`config.mk`:
```
export PLATFORM = asap7
export DESIGN_NAME = tick_sched
export DESIGN_NICKNAME = d
export VERILOG_FILES = /design/src/rtl/tick_sched.sv
export SDC_FILE = /design/constraint.sdc
export NUM_CORES = 1
export LEC_CHECK = 0
export BUFFER_PORTS_ARGS = -buffer_cell BUFx2_ASAP7_75t_R
export CORE_ASPECT_RATIO = 0.9
export CORE_MARGIN = 1
export CORE_UTILIZATION = 54
export CORNER = BC
export CTS_CLUSTER_DIAMETER = 10
export DETAILED_ROUTE_END_ITERATION = 12
export PLACE_DENSITY_LB_ADDON = 0.08
export SYNTH_ARGS = -nofsm -noshare
export SYNTH_HDL_FRONTEND = slang
export SYNTH_SLANG_ARGS = --single-unit
```
`constraint.sdc`:
```
# times in ps, capacitances in fF
create_clock -name clk -period 350 [get_ports clk]
set_input_delay 35 -clock clk [delete_from_list [all_inputs] [get_ports clk]]
set_output_delay 35 -clock clk [all_outputs]
set_load 1 [all_outputs]
```
`src/rtl/tick_sched.sv`:
```
// Shared-prescaler event scheduler: NCH countdown channels, round-robin valid/ready event port.
// Define TICK_SCHED_ONESHOT_EN to honour cfg_periodic; otherwise every channel auto-reloads.
module tick_sched #(
  parameter int CLK_HZ  = 12_000_000,
  parameter int BASE_HZ = 1_000,
  parameter int NCH     = 4,
  parameter int CW      = 16,
  localparam int CHW    = $clog2(NCH)
) (
  input  logic           clk,
  input  logic           rst_n,
  input  logic           cfg_we,
  input  logic [CHW-1:0] cfg_ch,
  input  logic           cfg_en,
  input  logic           cfg_periodic,
  input  logic [CW-1:0]  cfg_period,
  output logic           evt_valid,
  output logic [CHW-1:0] evt_ch,
  input  logic           evt_ready,
  output logic [NCH-1:0] active,
  output logic [NCH-1:0] overrun,
  input  logic [NCH-1:0] ovr_clr
);

  localparam int DIV = CLK_HZ / BASE_HZ;
  localparam int PW  = $clog2(DIV);

  logic [PW-1:0]  presc;
  logic           base_tick;
  logic [CW-1:0]  cnt [NCH];
  logic [CW-1:0]  rld [NCH];
  logic [NCH-1:0] act, pend, ovr;
  logic [NCH-1:0] wr_oh, expire, gnt_oh, ovr_set;
  logic [CHW-1:0] ptr, gnt_ch;
  logic           gnt_v, load;

`ifdef TICK_SCHED_ONESHOT_EN
  logic [NCH-1:0] per;
`else
  logic unused_periodic;
  assign unused_periodic = cfg_periodic;
`endif

  assign base_tick = (presc == PW'(DIV - 1));

  always_ff @(posedge clk or negedge rst_n) begin
    if (!rst_n) presc <= '0;
    else        presc <= base_tick ? '0 : presc + PW'(1);
  end

  always_comb begin
    wr_oh = '0;
    if (cfg_we && (int'(cfg_ch) < NCH)) wr_oh[cfg_ch] = 1'b1;
  end

  always_comb begin
    expire = '0;
    for (int i = 0; i < NCH; i++)
      expire[i] = act[i] && base_tick && !wr_oh[i] && (cnt[i] == '0);
  end

  // Scan downward from ptr+NCH-1 so the last hit is the first pending at/after ptr.
  always_comb begin
    int idx;
    idx    = 0;
    gnt_v  = 1'b0;
    gnt_ch = '0;
    for (int k = NCH - 1; k >= 0; k--) begin
      idx = int'(ptr) + k;
      if (idx >= NCH) idx = idx - NCH;
      if (pend[idx]) begin
        gnt_v  = 1'b1;
        gnt_ch = CHW'(idx);
      end
    end
  end

  assign load    = !evt_valid || evt_ready;
  assign gnt_oh  = (load && gnt_v) ? (NCH'(1) << gnt_ch) : '0;
  assign ovr_set = expire & pend & ~gnt_oh;

  always_ff @(posedge clk or negedge rst_n) begin
    if (!rst_n) begin
      act  <= '0;
      pend <= '0;
      ovr  <= '0;
`ifdef TICK_SCHED_ONESHOT_EN
      per  <= '0;
`endif
      for (int i = 0; i < NCH; i++) begin
        cnt[i] <= '0;
        rld[i] <= '0;
      end
    end else begin
      for (int i = 0; i < NCH; i++) begin
        if (wr_oh[i]) begin
          pend[i] <= 1'b0;
          if (cfg_en && (cfg_period != '0)) begin
            act[i] <= 1'b1;
            rld[i] <= cfg_period;
            cnt[i] <= cfg_period - CW'(1);
`ifdef TICK_SCHED_ONESHOT_EN
            per[i] <= cfg_periodic;
`endif
          end else begin
            act[i] <= 1'b0;
          end
        end else if (expire[i]) begin
          // A same-cycle grant consumes the old event; this sets it again for the new one.
          pend[i] <= 1'b1;
`ifdef TICK_SCHED_ONESHOT_EN
          if (per[i]) cnt[i] <= rld[i] - CW'(1);
          else        act[i] <= 1'b0;
`else
          cnt[i] <= rld[i] - CW'(1);
`endif
        end else begin
          if (gnt_oh[i]) pend[i] <= 1'b0;
          if (act[i] && base_tick) cnt[i] <= cnt[i] - CW'(1);
        end
        if (ovr_set[i])      ovr[i] <= 1'b1;
        else if (ovr_clr[i]) ovr[i] <= 1'b0;
      end
    end
  end

  always_ff @(posedge clk or negedge rst_n) begin
    if (!rst_n) begin
      evt_valid <= 1'b0;
      evt_ch    <= '0;
      ptr       <= '0;
    end else if (load) begin
      evt_valid <= gnt_v;
      if (gnt_v) begin
        evt_ch <= gnt_ch;
        ptr    <= (int'(gnt_ch) == NCH - 1) ? '0 : gnt_ch + CHW'(1);
      end
    end
  end

  assign active  = act;
  assign overrun = ovr;

endmodule

```
`asap7_excerpts/config.mk`:
```
# Excerpt of asap7/config.mk
# The design's config.mk overrides what is set with ?=.
export DONT_USE_CELLS          = *x1p*_ASAP7* *xp*_ASAP7*
export DONT_USE_CELLS          += SDF* ICG*
export IO_PLACER_H             ?= M4
export IO_PLACER_V             ?= M5
export MIN_ROUTING_LAYER       ?= M2
export MIN_CLK_ROUTING_LAYER   ?= M4
export MAX_ROUTING_LAYER       ?= M7
```
`asap7_excerpts/tech.lef`:
```
# Excerpt of asap7/lef/asap7_tech_1x_201209.lef
LAYER M2
  TYPE ROUTING ;
  DIRECTION HORIZONTAL ;
  WIDTH 0.018 ;
  PITCH 0.045 0.036 ;
END M2
LAYER M3
  TYPE ROUTING ;
  DIRECTION VERTICAL ;
  PITCH 0.036 ;
  WIDTH 0.018 ;
END M3
LAYER M4
  TYPE ROUTING ;
  DIRECTION HORIZONTAL ;
  PITCH 0.048 ;
  WIDTH 0.024 ;
END M4
LAYER M5
  TYPE ROUTING ;
  DIRECTION VERTICAL ;
  PITCH 0.048 ;
  WIDTH 0.024 ;
END M5
LAYER M6
  TYPE ROUTING ;
  DIRECTION HORIZONTAL ;
  PITCH 0.064 ;
  WIDTH 0.032 ;
END M6
LAYER M7
  TYPE ROUTING ;
  DIRECTION VERTICAL ;
  PITCH 0.064 ;
  WIDTH 0.032 ;
  TYPE ROUTING ;
  DIRECTION VERTICAL ;
END M7
# Excerpt of asap7/lef/asap7sc7p5t_28_R_1x_220121a.lef
SITE asap7sc7p5t
  CLASS CORE ;
  SIZE 0.054 BY 0.270 ;
END asap7sc7p5t
```
`asap7_excerpts/setRC.tcl`:
```
# Excerpt of asap7/setRC.tcl
# kohm/um and fF/um, for estimates until the routed wires are extracted.
set_layer_rc -layer M2 -resistance 4.62311E-02 -capacitance 1.84542E-01
set_layer_rc -layer M3 -resistance 3.63251E-02 -capacitance 1.53955E-01
set_layer_rc -layer M4 -resistance 2.03083E-02 -capacitance 1.89434E-01
set_layer_rc -layer M5 -resistance 1.93005E-02 -capacitance 1.71593E-01
set_layer_rc -layer M6 -resistance 1.18619E-02 -capacitance 1.76146E-01
set_layer_rc -layer M7 -resistance 1.25311E-02 -capacitance 1.47030E-01
set_wire_rc -signal -resistance 3.23151E-02 -capacitance 1.73323E-01
set_wire_rc -clock -resistance 5.13971E-02 -capacitance 1.44549E-01
```
`asap7_excerpts/cells.lib`:
```
/* Parts of the Liberty data used for synthesis and timing (excerpt, values as in the source). It
   holds, for a selection of cell families, the type with the most instances after synthesis of the
   first run. Some cells of the worst setup path after layout of the first run are included. Delay
   tables are given for some arcs of that path. Further tables are examples, with their first few
   index points only. Units and nominal conditions, the same in each file, are given once. Other
   cells, attributes and tables are omitted. */
/* asap7/lib/NLDM/asap7sc7p5t_AO_RVT_FF_nldm_211120.lib.gz */
library (asap7sc7p5t_AO_RVT_FF_nldm_211120) {
  delay_model : table_lookup;
  capacitive_load_unit (1,ff);
  leakage_power_unit : "1pW";
  time_unit : "1ps";
  voltage_unit : "1V";
  nom_temperature : 0;
  nom_voltage : 0.77;
  operating_conditions (PVT_0P77V_0C) {
    process : 1;
    temperature : 0;
    voltage : 0.77;
  }
  cell (AO21x1_ASAP7_75t_R) {
    area : 0.08748;
    leakage_power () {
      value : 82.0151;
    }
    pin (Y) {
      direction : output;
      function : "(A1 * A2) + (B)";
    }
    pin (A1) {
      direction : input;
      capacitance : 0.620008;
      rise_capacitance : 0.620008;
      fall_capacitance : 0.611597;
    }
    pin (A2) {
      direction : input;
      capacitance : 0.634173;
      rise_capacitance : 0.634173;
      fall_capacitance : 0.634001;
    }
    pin (B) {
      direction : input;
      capacitance : 0.634463;
      rise_capacitance : 0.626818;
      fall_capacitance : 0.634463;
    }
  }
}
/* asap7/lib/NLDM/asap7sc7p5t_INVBUF_RVT_FF_nldm_220122.lib.gz */
library (asap7sc7p5t_INVBUF_RVT_FF_nldm_211120) {
  lu_table_template (delay_template_7x7_x1) {
    variable_1 : input_net_transition;
    variable_2 : total_output_net_capacitance;
  }
  cell (BUFx3_ASAP7_75t_R) {
    area : 0.08748;
    pin (Y) {
      direction : output;
      function : "A";
      timing () {
        related_pin : "A";
        timing_sense : positive_unate;
        timing_type : combinational;
        cell_fall (delay_template_7x7_x1) {
          index_1 ("5, 10, 20, 40, 80, 160, 320");
          index_2 ("1.44, 2.88, 5.76, 11.52, 23.04, 46.08, 92.16");
          values ( \
            "12.1753, 13.7857, 16.5021, 21.2998, 30.376, 48.2728, 83.9723", \
            "13.7892, 15.4008, 18.1104, 22.91, 31.9999, 49.9048, 85.5989", \
            "16.8735, 18.4813, 21.196, 26.0084, 35.091, 52.977, 88.6855", \
            "21.4569, 23.1935, 26.0286, 30.9357, 40.0614, 57.9568, 93.6266", \
            "27.9178, 29.7985, 32.795, 37.8172, 47.0131, 64.9496, 100.498", \
            "36.7644, 38.8452, 42.1467, 47.4446, 56.6964, 74.5096, 110.114", \
            "49.6091, 51.953, 55.6697, 61.3955, 71.0156, 88.8578, 124.479" \
          );
        }
      }
    }
    pin (A) {
      direction : input;
      capacitance : 0.693513;
      rise_capacitance : 0.693366;
      fall_capacitance : 0.693513;
    }
  }
}
/* asap7/lib/NLDM/asap7sc7p5t_OA_RVT_FF_nldm_211120.lib.gz */
library (asap7sc7p5t_OA_RVT_FF_nldm_211120) {
  cell (OA21x2_ASAP7_75t_R) {
    area : 0.10206;
    leakage_power () {
      value : 118.393;
    }
    pin (Y) {
      direction : output;
      function : "(A1 * B) + (A2 * B)";
    }
    pin (A1) {
      direction : input;
      capacitance : 0.618357;
      rise_capacitance : 0.61012;
      fall_capacitance : 0.618357;
    }
    pin (A2) {
      direction : input;
      capacitance : 0.64849;
      rise_capacitance : 0.64849;
      fall_capacitance : 0.648421;
    }
    pin (B) {
      direction : input;
      capacitance : 0.636321;
      rise_capacitance : 0.636321;
      fall_capacitance : 0.629252;
    }
  }
}
/* asap7/lib/NLDM/asap7sc7p5t_SIMPLE_RVT_FF_nldm_211120.lib.gz */
library (asap7sc7p5t_SIMPLE_RVT_FF_nldm_250407) {
  lu_table_template (delay_template_7x7) {
    variable_1 : input_net_transition;
    variable_2 : total_output_net_capacitance;
  }
  cell (AND3x1_ASAP7_75t_R) {
    area : 0.08748;
    pin (Y) {
      direction : output;
      function : "(A * B * C)";
      timing () {
        related_pin : "C";
        timing_sense : positive_unate;
        timing_type : combinational;
        cell_rise (delay_template_7x7) {
          index_1 ("5, 10, 20, 40, 80, 160, 320");
          index_2 ("0.72, 1.44, 2.88, 5.76, 11.52, 23.04, 46.08");
          values ( \
            "17.1344, 19.7394, 24.1915, 32.1907, 47.435, 77.6336, 137.918", \
            "17.804, 20.4043, 24.8589, 32.8505, 48.1122, 78.3154, 138.603", \
            "19.0026, 21.6116, 26.0782, 34.0846, 49.3432, 79.5548, 139.834", \
            "20.7297, 23.4116, 27.9541, 36.0842, 51.4143, 81.6178, 141.896", \
            "23.4045, 26.1564, 30.7353, 38.9204, 54.353, 84.6764, 144.965", \
            "27.0181, 29.9648, 34.7576, 43.1155, 58.604, 88.9535, 149.403", \
            "31.4445, 34.7351, 39.9432, 48.6956, 64.5387, 95.1238, 155.654" \
          );
        }
      }
    }
    pin (A) {
      direction : input;
      capacitance : 0.653322;
      rise_capacitance : 0.652422;
      fall_capacitance : 0.653322;
    }
    pin (B) {
      direction : input;
      capacitance : 0.612447;
      rise_capacitance : 0.612447;
      fall_capacitance : 0.601276;
    }
    pin (C) {
      direction : input;
      capacitance : 0.645417;
      rise_capacitance : 0.645417;
      fall_capacitance : 0.633478;
    }
  }
  cell (NOR2x1_ASAP7_75t_R) {
    area : 0.08748;
    cell_leakage_power : 45.8729;
    leakage_power () {
      value : 45.8729;
    }
    pin (Y) {
      direction : output;
      function : "(!A * !B)";
    }
    pin (A) {
      direction : input;
      capacitance : 1.08944;
      rise_capacitance : 1.05275;
      fall_capacitance : 1.08944;
    }
    pin (B) {
      direction : input;
      capacitance : 1.10419;
      rise_capacitance : 1.10419;
      fall_capacitance : 1.10223;
    }
  }
}
/* asap7/lib/NLDM/asap7sc7p5t_SEQ_RVT_FF_nldm_220123.lib */
library (asap7sc7p5t_SEQ_RVT_FF_nldm_220123) {
  power_lut_template (passive_power_template_7x1) {
    variable_1 : input_transition_time;
  }
  cell (DFFASRHQNx1_ASAP7_75t_R) {
    area : 0.37908;
    leakage_power () {
      value : 190.671;
    }
    pin (QN) {
      direction : output;
      function : "IQN";
    }
    pin (CLK) {
      direction : input;
      capacitance : 0.503152;
      rise_capacitance : 0.503152;
      fall_capacitance : 0.502958;
      internal_power () {
        when : "(!D * !RESETN * !SETN * !QN)";
        rise_power (passive_power_template_7x1) {
          index_1 ("5, 10");
          values ( \
            "0.3345, 0.32966" \
          );
        }
      }
    }
    pin (D) {
      direction : input;
      capacitance : 0.623429;
      rise_capacitance : 0.623429;
      fall_capacitance : 0.620511;
    }
    pin (RESETN) {
      direction : input;
      capacitance : 0.802909;
      rise_capacitance : 0.802909;
      fall_capacitance : 0.800303;
    }
    pin (SETN) {
      direction : input;
      capacitance : 1.16446;
      rise_capacitance : 1.16211;
      fall_capacitance : 1.16446;
    }
    ff (IQN,IQNN) {
      clear : "!SETN";
      clocked_on : "CLK";
      next_state : "!D";
      preset : "!RESETN";
    }
  }
}
```
## The excerpt's cells in the synthesized netlist of the first run

Cells by type:

| cell | count | area (µm²) |
|---|---|---|
| DFFASRHQNx1 | 159 | 60.274 |
| AO21x1 | 131 | 11.460 |
| OA21x2 | 82 | 8.369 |
| NOR2x1 | 77 | 6.736 |
| AND3x1 | 53 | 4.636 |
| BUFx3 | 6 | 0.525 |
| types not in the excerpt (36) | 514 | 54.092 |
| all cells | 1,022 | 146.092 |

## Slew, load and delay along the final worst setup path of the first run

Loads are pin plus wire capacitance. Wire resistance can move a delay away from a plain table lookup.

| launch | value |
|---|---|
| kind | reg2reg |
| clock arrival at the launching flip-flop | 63.2 ps |

Arc by arc:

| cell | timing arc | edges | input wire delay (ps) | slew at the input (ps) | fanout | load (fF) | arc delay (ps) |
|---|---|---|---|---|---|---|---|
| DFFASRHQNx1 | CLK to QN | rise to fall | 0.0 | 14.6 | 3 | 2.99 | 49.8 |
| OR4x1 | D to Y | fall to fall | 0.3 | 27.9 | 5 | 4.10 | 39.3 |
| OR5x1 | E to Y | fall to fall | 0.9 | 28.4 | 5 | 5.66 | 50.5 |
| OR4x1 | C to Y | fall to fall | 1.8 | 38.6 | 2 | 2.12 | 35.5 |
| OR2x2 | A to Y | fall to fall | 0.4 | 18.4 | 14 | 12.56 | 32.4 |
| BUFx3 | A to Y | fall to fall | 5.1 | 41.2 | 7 | 5.86 | 26.2 |
| OA21x2 | A1 to Y | fall to fall | 0.2 | 14.2 | 1 | 0.66 | 17.6 |
| AND4x1 | B to Y | fall to fall | 0.0 | 6.1 | 3 | 3.23 | 17.4 |
| AND2x2 | B to Y | fall to fall | 0.5 | 19.2 | 3 | 3.05 | 20.9 |
| AOI221x1 | B1 to Y | fall to rise | 0.3 | 11.4 | 1 | 0.79 | 11.2 |
| AND3x1 | C to Y | rise to rise | 0.1 | 19.4 | 1 | 0.74 | 19.0 |

| end of the path | value |
|---|---|
| arrival time | 392.5 ps |
| required time | 398.6 ps |
| setup slack | 6.1 ps |

==> results of run 1 <==
## worst max-delay path: stages, from the launching register on
cell	delay (ps)
DFFASRHQNx1	50
OR4x1	39
OR5x1	50
OR4x1	35
OR2x2	32
BUFx3	26
OA21x2	18
AND4x1	17
AND2x2	21
AOI221x1	11
AND3x1	19
## routing by layer
layer / track usage [%] / vias to the layer above / routed length, um
M5: 1.94 / 0 / 46
M1: - / 3943 / -
M7: 0 / - / 0
M6: 0 / 0 / 0
M3: 25.0 / 734 / 1670
M2: 31.3 / 6345 / 1290
M4: 3.55 / 46 / 448
## sequential cells by signal, summed over array words and instances (netlist names)
register	count
evt_ch	2
overrun	4
cnt	64
evt_valid	1
pend	4
presc	14
ptr	2
rld	64
active	4
## cell families (layout without fill, tap and decap cells)
kind of cell           count (synthesis)  after routing
XOR/XNOR                              52             52
AO/OA/AOI/OAI                        356            356
buffers and inverters                112            190
flip-flops                           159            159
AND/OR/NAND/NOR                      342            342
other                                  1            159
## cells in the mapped netlist, drive strengths merged (32+ instances only)
cell	number	area share [%]
AND3	54	3.2
AO21	132	7.9
AOI21	34	2.7
BUF	53	3.3
DFFASRHQN	159	41
INV	59	1.8
NAND2	44	2.6
NOR2	78	4.7
OA21	82	5.7
OA211	35	2.8
OAI21	35	2.8
OR3	43	2.6
XOR2	32	3.5
## stage by stage
stage               hold slack (ps)  util, %  power [mW]  cell area, um^2
floorplan                      18.1        -        1.45              153
global placement               38.7     59.4        1.54              158
detailed placement             39.3     59.4        1.55              158
CTS                            1.47     62.1        2.21              165
global route                 0.0639     62.2        2.27              165
finish                         3.13     62.2        2.21              165
## layout make-up
cell class / count / area, um^2
sequential: 159 / 60.3
timing repair buffer: 99 / 7.89
clock buffer: 21 / 4.14
multi-input combinational: 750 / 78.4
fill: 1449 / 101
tie: 159 / 6.95
inverter: 59 / 2.58
clock inverter: 11 / 1.75
tap: 114 / 3.32
## final timing paths
kind / from / endpoint / depth (start not counted)
max in group asynchronous: rst_n / rld[17] / 4
max reg2reg: presc[2] / cnt[31] / 10
min: evt_ready / evt_valid / 4
max: presc[2] / cnt[31] / 10
min reg2reg: cnt[7] / cnt[7] / 1
min in group asynchronous: rst_n / rld[44] / 3
## power by group
group | switching [mW] | internal [mW] | total, mW
logic | 0.254 | 0.345 | 0.599
registers | 0.192 | 0.759 | 0.952
clock network | 0.302 | 0.355 | 0.657
total | 0.749 | 1.46 | 2.21
## repair_timing
item                                   4_1_cts  5_1_grt
endpoints found under the hold margin       41        2
hold buffers                                20        1
resized for setup                            0        0
==> flow_summary.yaml, run 1 <==
die:
  row_count: 57
  die_h_um: 17.6
  ioPinCount: 39
  start_util_pct: 54.9
  core_um2: 266
  die_x_um: 19.3
  die-area_um2: 340
clocking:
  cts_tree: "done"
  clk_latency_ps: 64
  numCtsBuffers: 17
  clockBufferDepth: 2
  htreeDepth: 4
  clk_pin_slew_ps: 15
  cts_setup_buffers: 0
  root_buffer: "BUFx4"
  numClockSinks: 159
synthesis:
  async_flop_share_pct: 100
  yosysWarnings: 1
  syn_inst: 1022
  synthXorXnorAreaFrac_pct: 5.71
  yosysUniqueCellTypes: 42
  synth_fa_ha_area_share_pct: 0
  synth.cell_area_um2: 146
  synth-simple-area-share_pct: 21.9
  synth_comb_area_leader: "compound AO/OA/AOI/OAI gates"
  synth_seq_cells: 159
  synth_area_per_cell_um2: 0.143
  ys_seq_area_share_pct: 41.3
  synth_ff_type: "DFFASRHQNx1"
  synth_compound_area_share_pct: 26.0
pwr:
  p_leak_nw: 87.9
  vdd_drop_max_mv: 5.67
  power_density_mw_per_mm2: 13400
timing:
  finalSetupViolations: 0
  setup_tns_ps: 0
  rsz0062_at_grt: "no"
  hold_viol: 0
  relSlewSlack_pct: 32.5
  max_freq_mhz: 2910
  fin_crit_ps: 344
  period_share_pct: 98.3
  slew_viol_final: 0
  tightest_slew_ps: 216
  setup_slack_ps: 6.08
  skew_ps: 5.28
final_layout:
  fin_nets: 1273
  finalNonFillerCells: 1372
  layout-drive-gt1-share_pct: 28.7
  syn_to_final_growth_pct: 13.1
  final_cell_mix: "DFFASRHQNx1 (159), TIEHIx1 (159), AO21x1 (131)"
  diodes: 0
route:
  antenna_left: 0
  dr.first_iter.drc_count: 344
  vias: 11100
  drtPass1Iterations: 4
  wirelength_um: 3460
  drc: 0
  vias_per_cell: 8.07
  routedWlPerCell_um: 2.52
global_routing:
  grt_overflow: 0
  grt_max_degree: 72
  grt_pass1_vias: 9453
  grt_pass1_wl_um: 5230
  track_usage_pct: 12.6
critical_path:
  critical_path.max_fanout: 14
  endpoint_kind: "register"
  start_kind: "register"
  path_class: "register to register"
  r2r_slack_ps: 6
  cp.arrival_ps: 393
  required_ps: 399
place:
  io_buffer_count: 37
  place_congestion: 0.593
  place_ws_ps: 18.2
  dpl.hpwl_um: 2430
  dp.cells: 1319
job:
  maxCapViolations: 0
outcome:
  status: "finished, final reports clean"
hold_path:
  hold_class: "input pin to register"
(Power assumes the default switching activity.)
==> run 2, diff against run 1 <==
RECOVER_POWER = 25   (was unset)
==> run 2 against run 1 <==
Effect of this change:
- power is essentially flat
- clock skew grew 0.26 ps
- via count shrank 0.23%
==> flow_summary.yaml, run 2 (same netlist as run 1, synthesis figures left out) <==
critical_path:
  critical_path.max_fanout: 14
  critPathLaunch: "presc[2]"
  path_cells: "OR4x1 -> OR5x1 -> OR4x1 -> OR2x2 -> BUFx3 -> OA21x2 -> AND4x1 -> AND2x2 -> AOI221x1 -> AND3x1"
  r2r_cells: 10
  start_kind: "register"
  cpMaxStageDelayCell: "OR5x1"
  critical_path.top_delay_family: "simple AND/OR/NAND/NOR gates"
  crit_path_max_incr_delay_ps: 51
  path_class: "register to register"
  timing.rr.start: "presc[2]"
  crit_buf_inv: 1
  required_ps: 398
  crit_top_cell: "OR4x1"
  cp.depth: 10
  cp.arrival_ps: 394
  endpoint_kind: "register"
timing:
  finalSetupViolations: 0
  fin_crit_ps: 345
  period_share_pct: 98.7
  setup_slack_ps: 4.59
  max_freq_mhz: 2900
  slew_viol_final: 0
  tightest_slew_ps: 271
  relSlewSlack_pct: 15.3
  hold_viol: 0
  setup_tns_ps: 0
  rsz0062_at_grt: "no"
  skew_ps: 5.55
clocking:
  cts_tree: "done"
  htreeDepth: 4
  numClockSinks: 159
  numCtsBuffers: 17
  clockBufferDepth: 2
  root_buffer: "BUFx4"
  clk_pin_slew_ps: 16
  cts_resized: 0
  clk_latency_ps: 64
place:
  place_congestion: 0.593
  place_ws_ps: 18.2
  place_area_um2: 158
  io_buffer_count: 37
  dpl.hpwl_um: 2430
final_layout:
  design_area_um2: 165
  layout-drive-gt1-share_pct: 28.7
  fin_nets: 1273
  diodes: 0
  reg_top3: "cnt x64, rld x64, presc x14"
  syn_to_final_growth_pct: 13.1
  final_cell_mix: "DFFASRHQNx1 (159), TIEHIx1 (159), AO21x1 (131)"
die:
  die_h_um: 17.6
  die_x_um: 19.3
  row_count: 57
  core_um2: 266
  start_util_pct: 54.9
  ioPinCount: 39
  die-area_um2: 340
global_routing:
  grt_pass1_wl_um: 5230
  grt_pass1_vias: 9453
  grt_overflow: 0
  grt_max_degree: 72
  track_usage_pct: 12.6
route:
  dr.first_iter.drc_count: 302
  drtPass1Iterations: 4
  wirelength_um: 3470
  antenna_left: 0
  drc: 0
  vias_per_cell: 8.05
  routedWlPerCell_um: 2.53
  vias: 11000
pwr:
  power_density_mw_per_mm2: 13400
  p_leak_nw: 87.8
  pwr-share-clk_pct: 29.7
  vdd_drop_max_mv: 5.67
  seqPwrFrac_pct: 43.1
  switching_power_mw: 0.748
  swShare_pct: 33.9
  comb_power_share_pct: 27.1
  intPower_mw: 1.46
hold_path:
  hold_class: "input pin to register"
  worstHoldStart: "evt_ready"
  hold_depth: 4
outcome:
  status: "finished, final reports clean"
job:
  maxCapViolations: 0
run 2: through the flow:
step	cells	hold WS [ps]	util (%)	total power, mW
floorplan	1180	18.1	-	1.45
global placement	1319	38.7	59.4	1.54
detailed placement	1319	39.3	59.4	1.55
CTS	1371	1.47	62.1	2.21
global route	1372	0.0639	62.1	2.27
finish	1372	3.04	62.1	2.21
run 2: power by group through the flow:
stage / registers, mW / logic (mW) / clock network (mW)
2_1_floorplan: 0.931 / 0.519 / 0
3_3_place_gp: 0.961 / 0.583 / 0
3_5_place_dp: 0.959 / 0.590 / 0
4_1_cts: 0.948 / 0.596 / 0.662
5_1_grt: 0.962 / 0.624 / 0.681
6_report: 0.952 / 0.599 / 0.656
run 2: what timing repair did:
| action | in CTS | in global routing |
|---|---|---|
| endpoints found under the hold margin | 41 | 2 |
| setup buffers | 0 | 0 |
| hold buffers | 20 | 1 |
run 2: layout make-up:
type | instances | area [um^2]
Tap cell | 114 | 3.32
Inverter | 59 | 2.58
Timing Repair Buffer | 99 | 7.83
Fill cell | 1450 | 101
Sequential cell | 159 | 60.3
Clock inverter | 11 | 1.75
Tie cell | 159 | 6.95
Multi-Input combinational cell | 750 | 78.4
Clock buffer | 21 | 4.14
run 2: routing by layer:
layer,up-vias,track usage (%),share of wire [%],wire (um)
M7,-,0,0,0
M6,0,0,0,0
M5,0,1.94,1.3,45
M4,46,3.55,13,441
M3,707,25.0,49,1680
M2,6347,31.3,37,1300
M1,3943,-,-,-
run 2: path summary, 6_finish.rpt:
path	end	slack, ps
max	cnt[31]	5
min	evt_valid	3
max reg2reg	cnt[31]	5
min reg2reg	cnt[7]	43
max in group asynchronous	rld[17]	178
min in group asynchronous	rld[43]	31
run 2: tightest hold or removal path: stages:
cell	delay, ps
BUFx2	10
BUFx2	13
BUFx2	13
OAI21x1	7
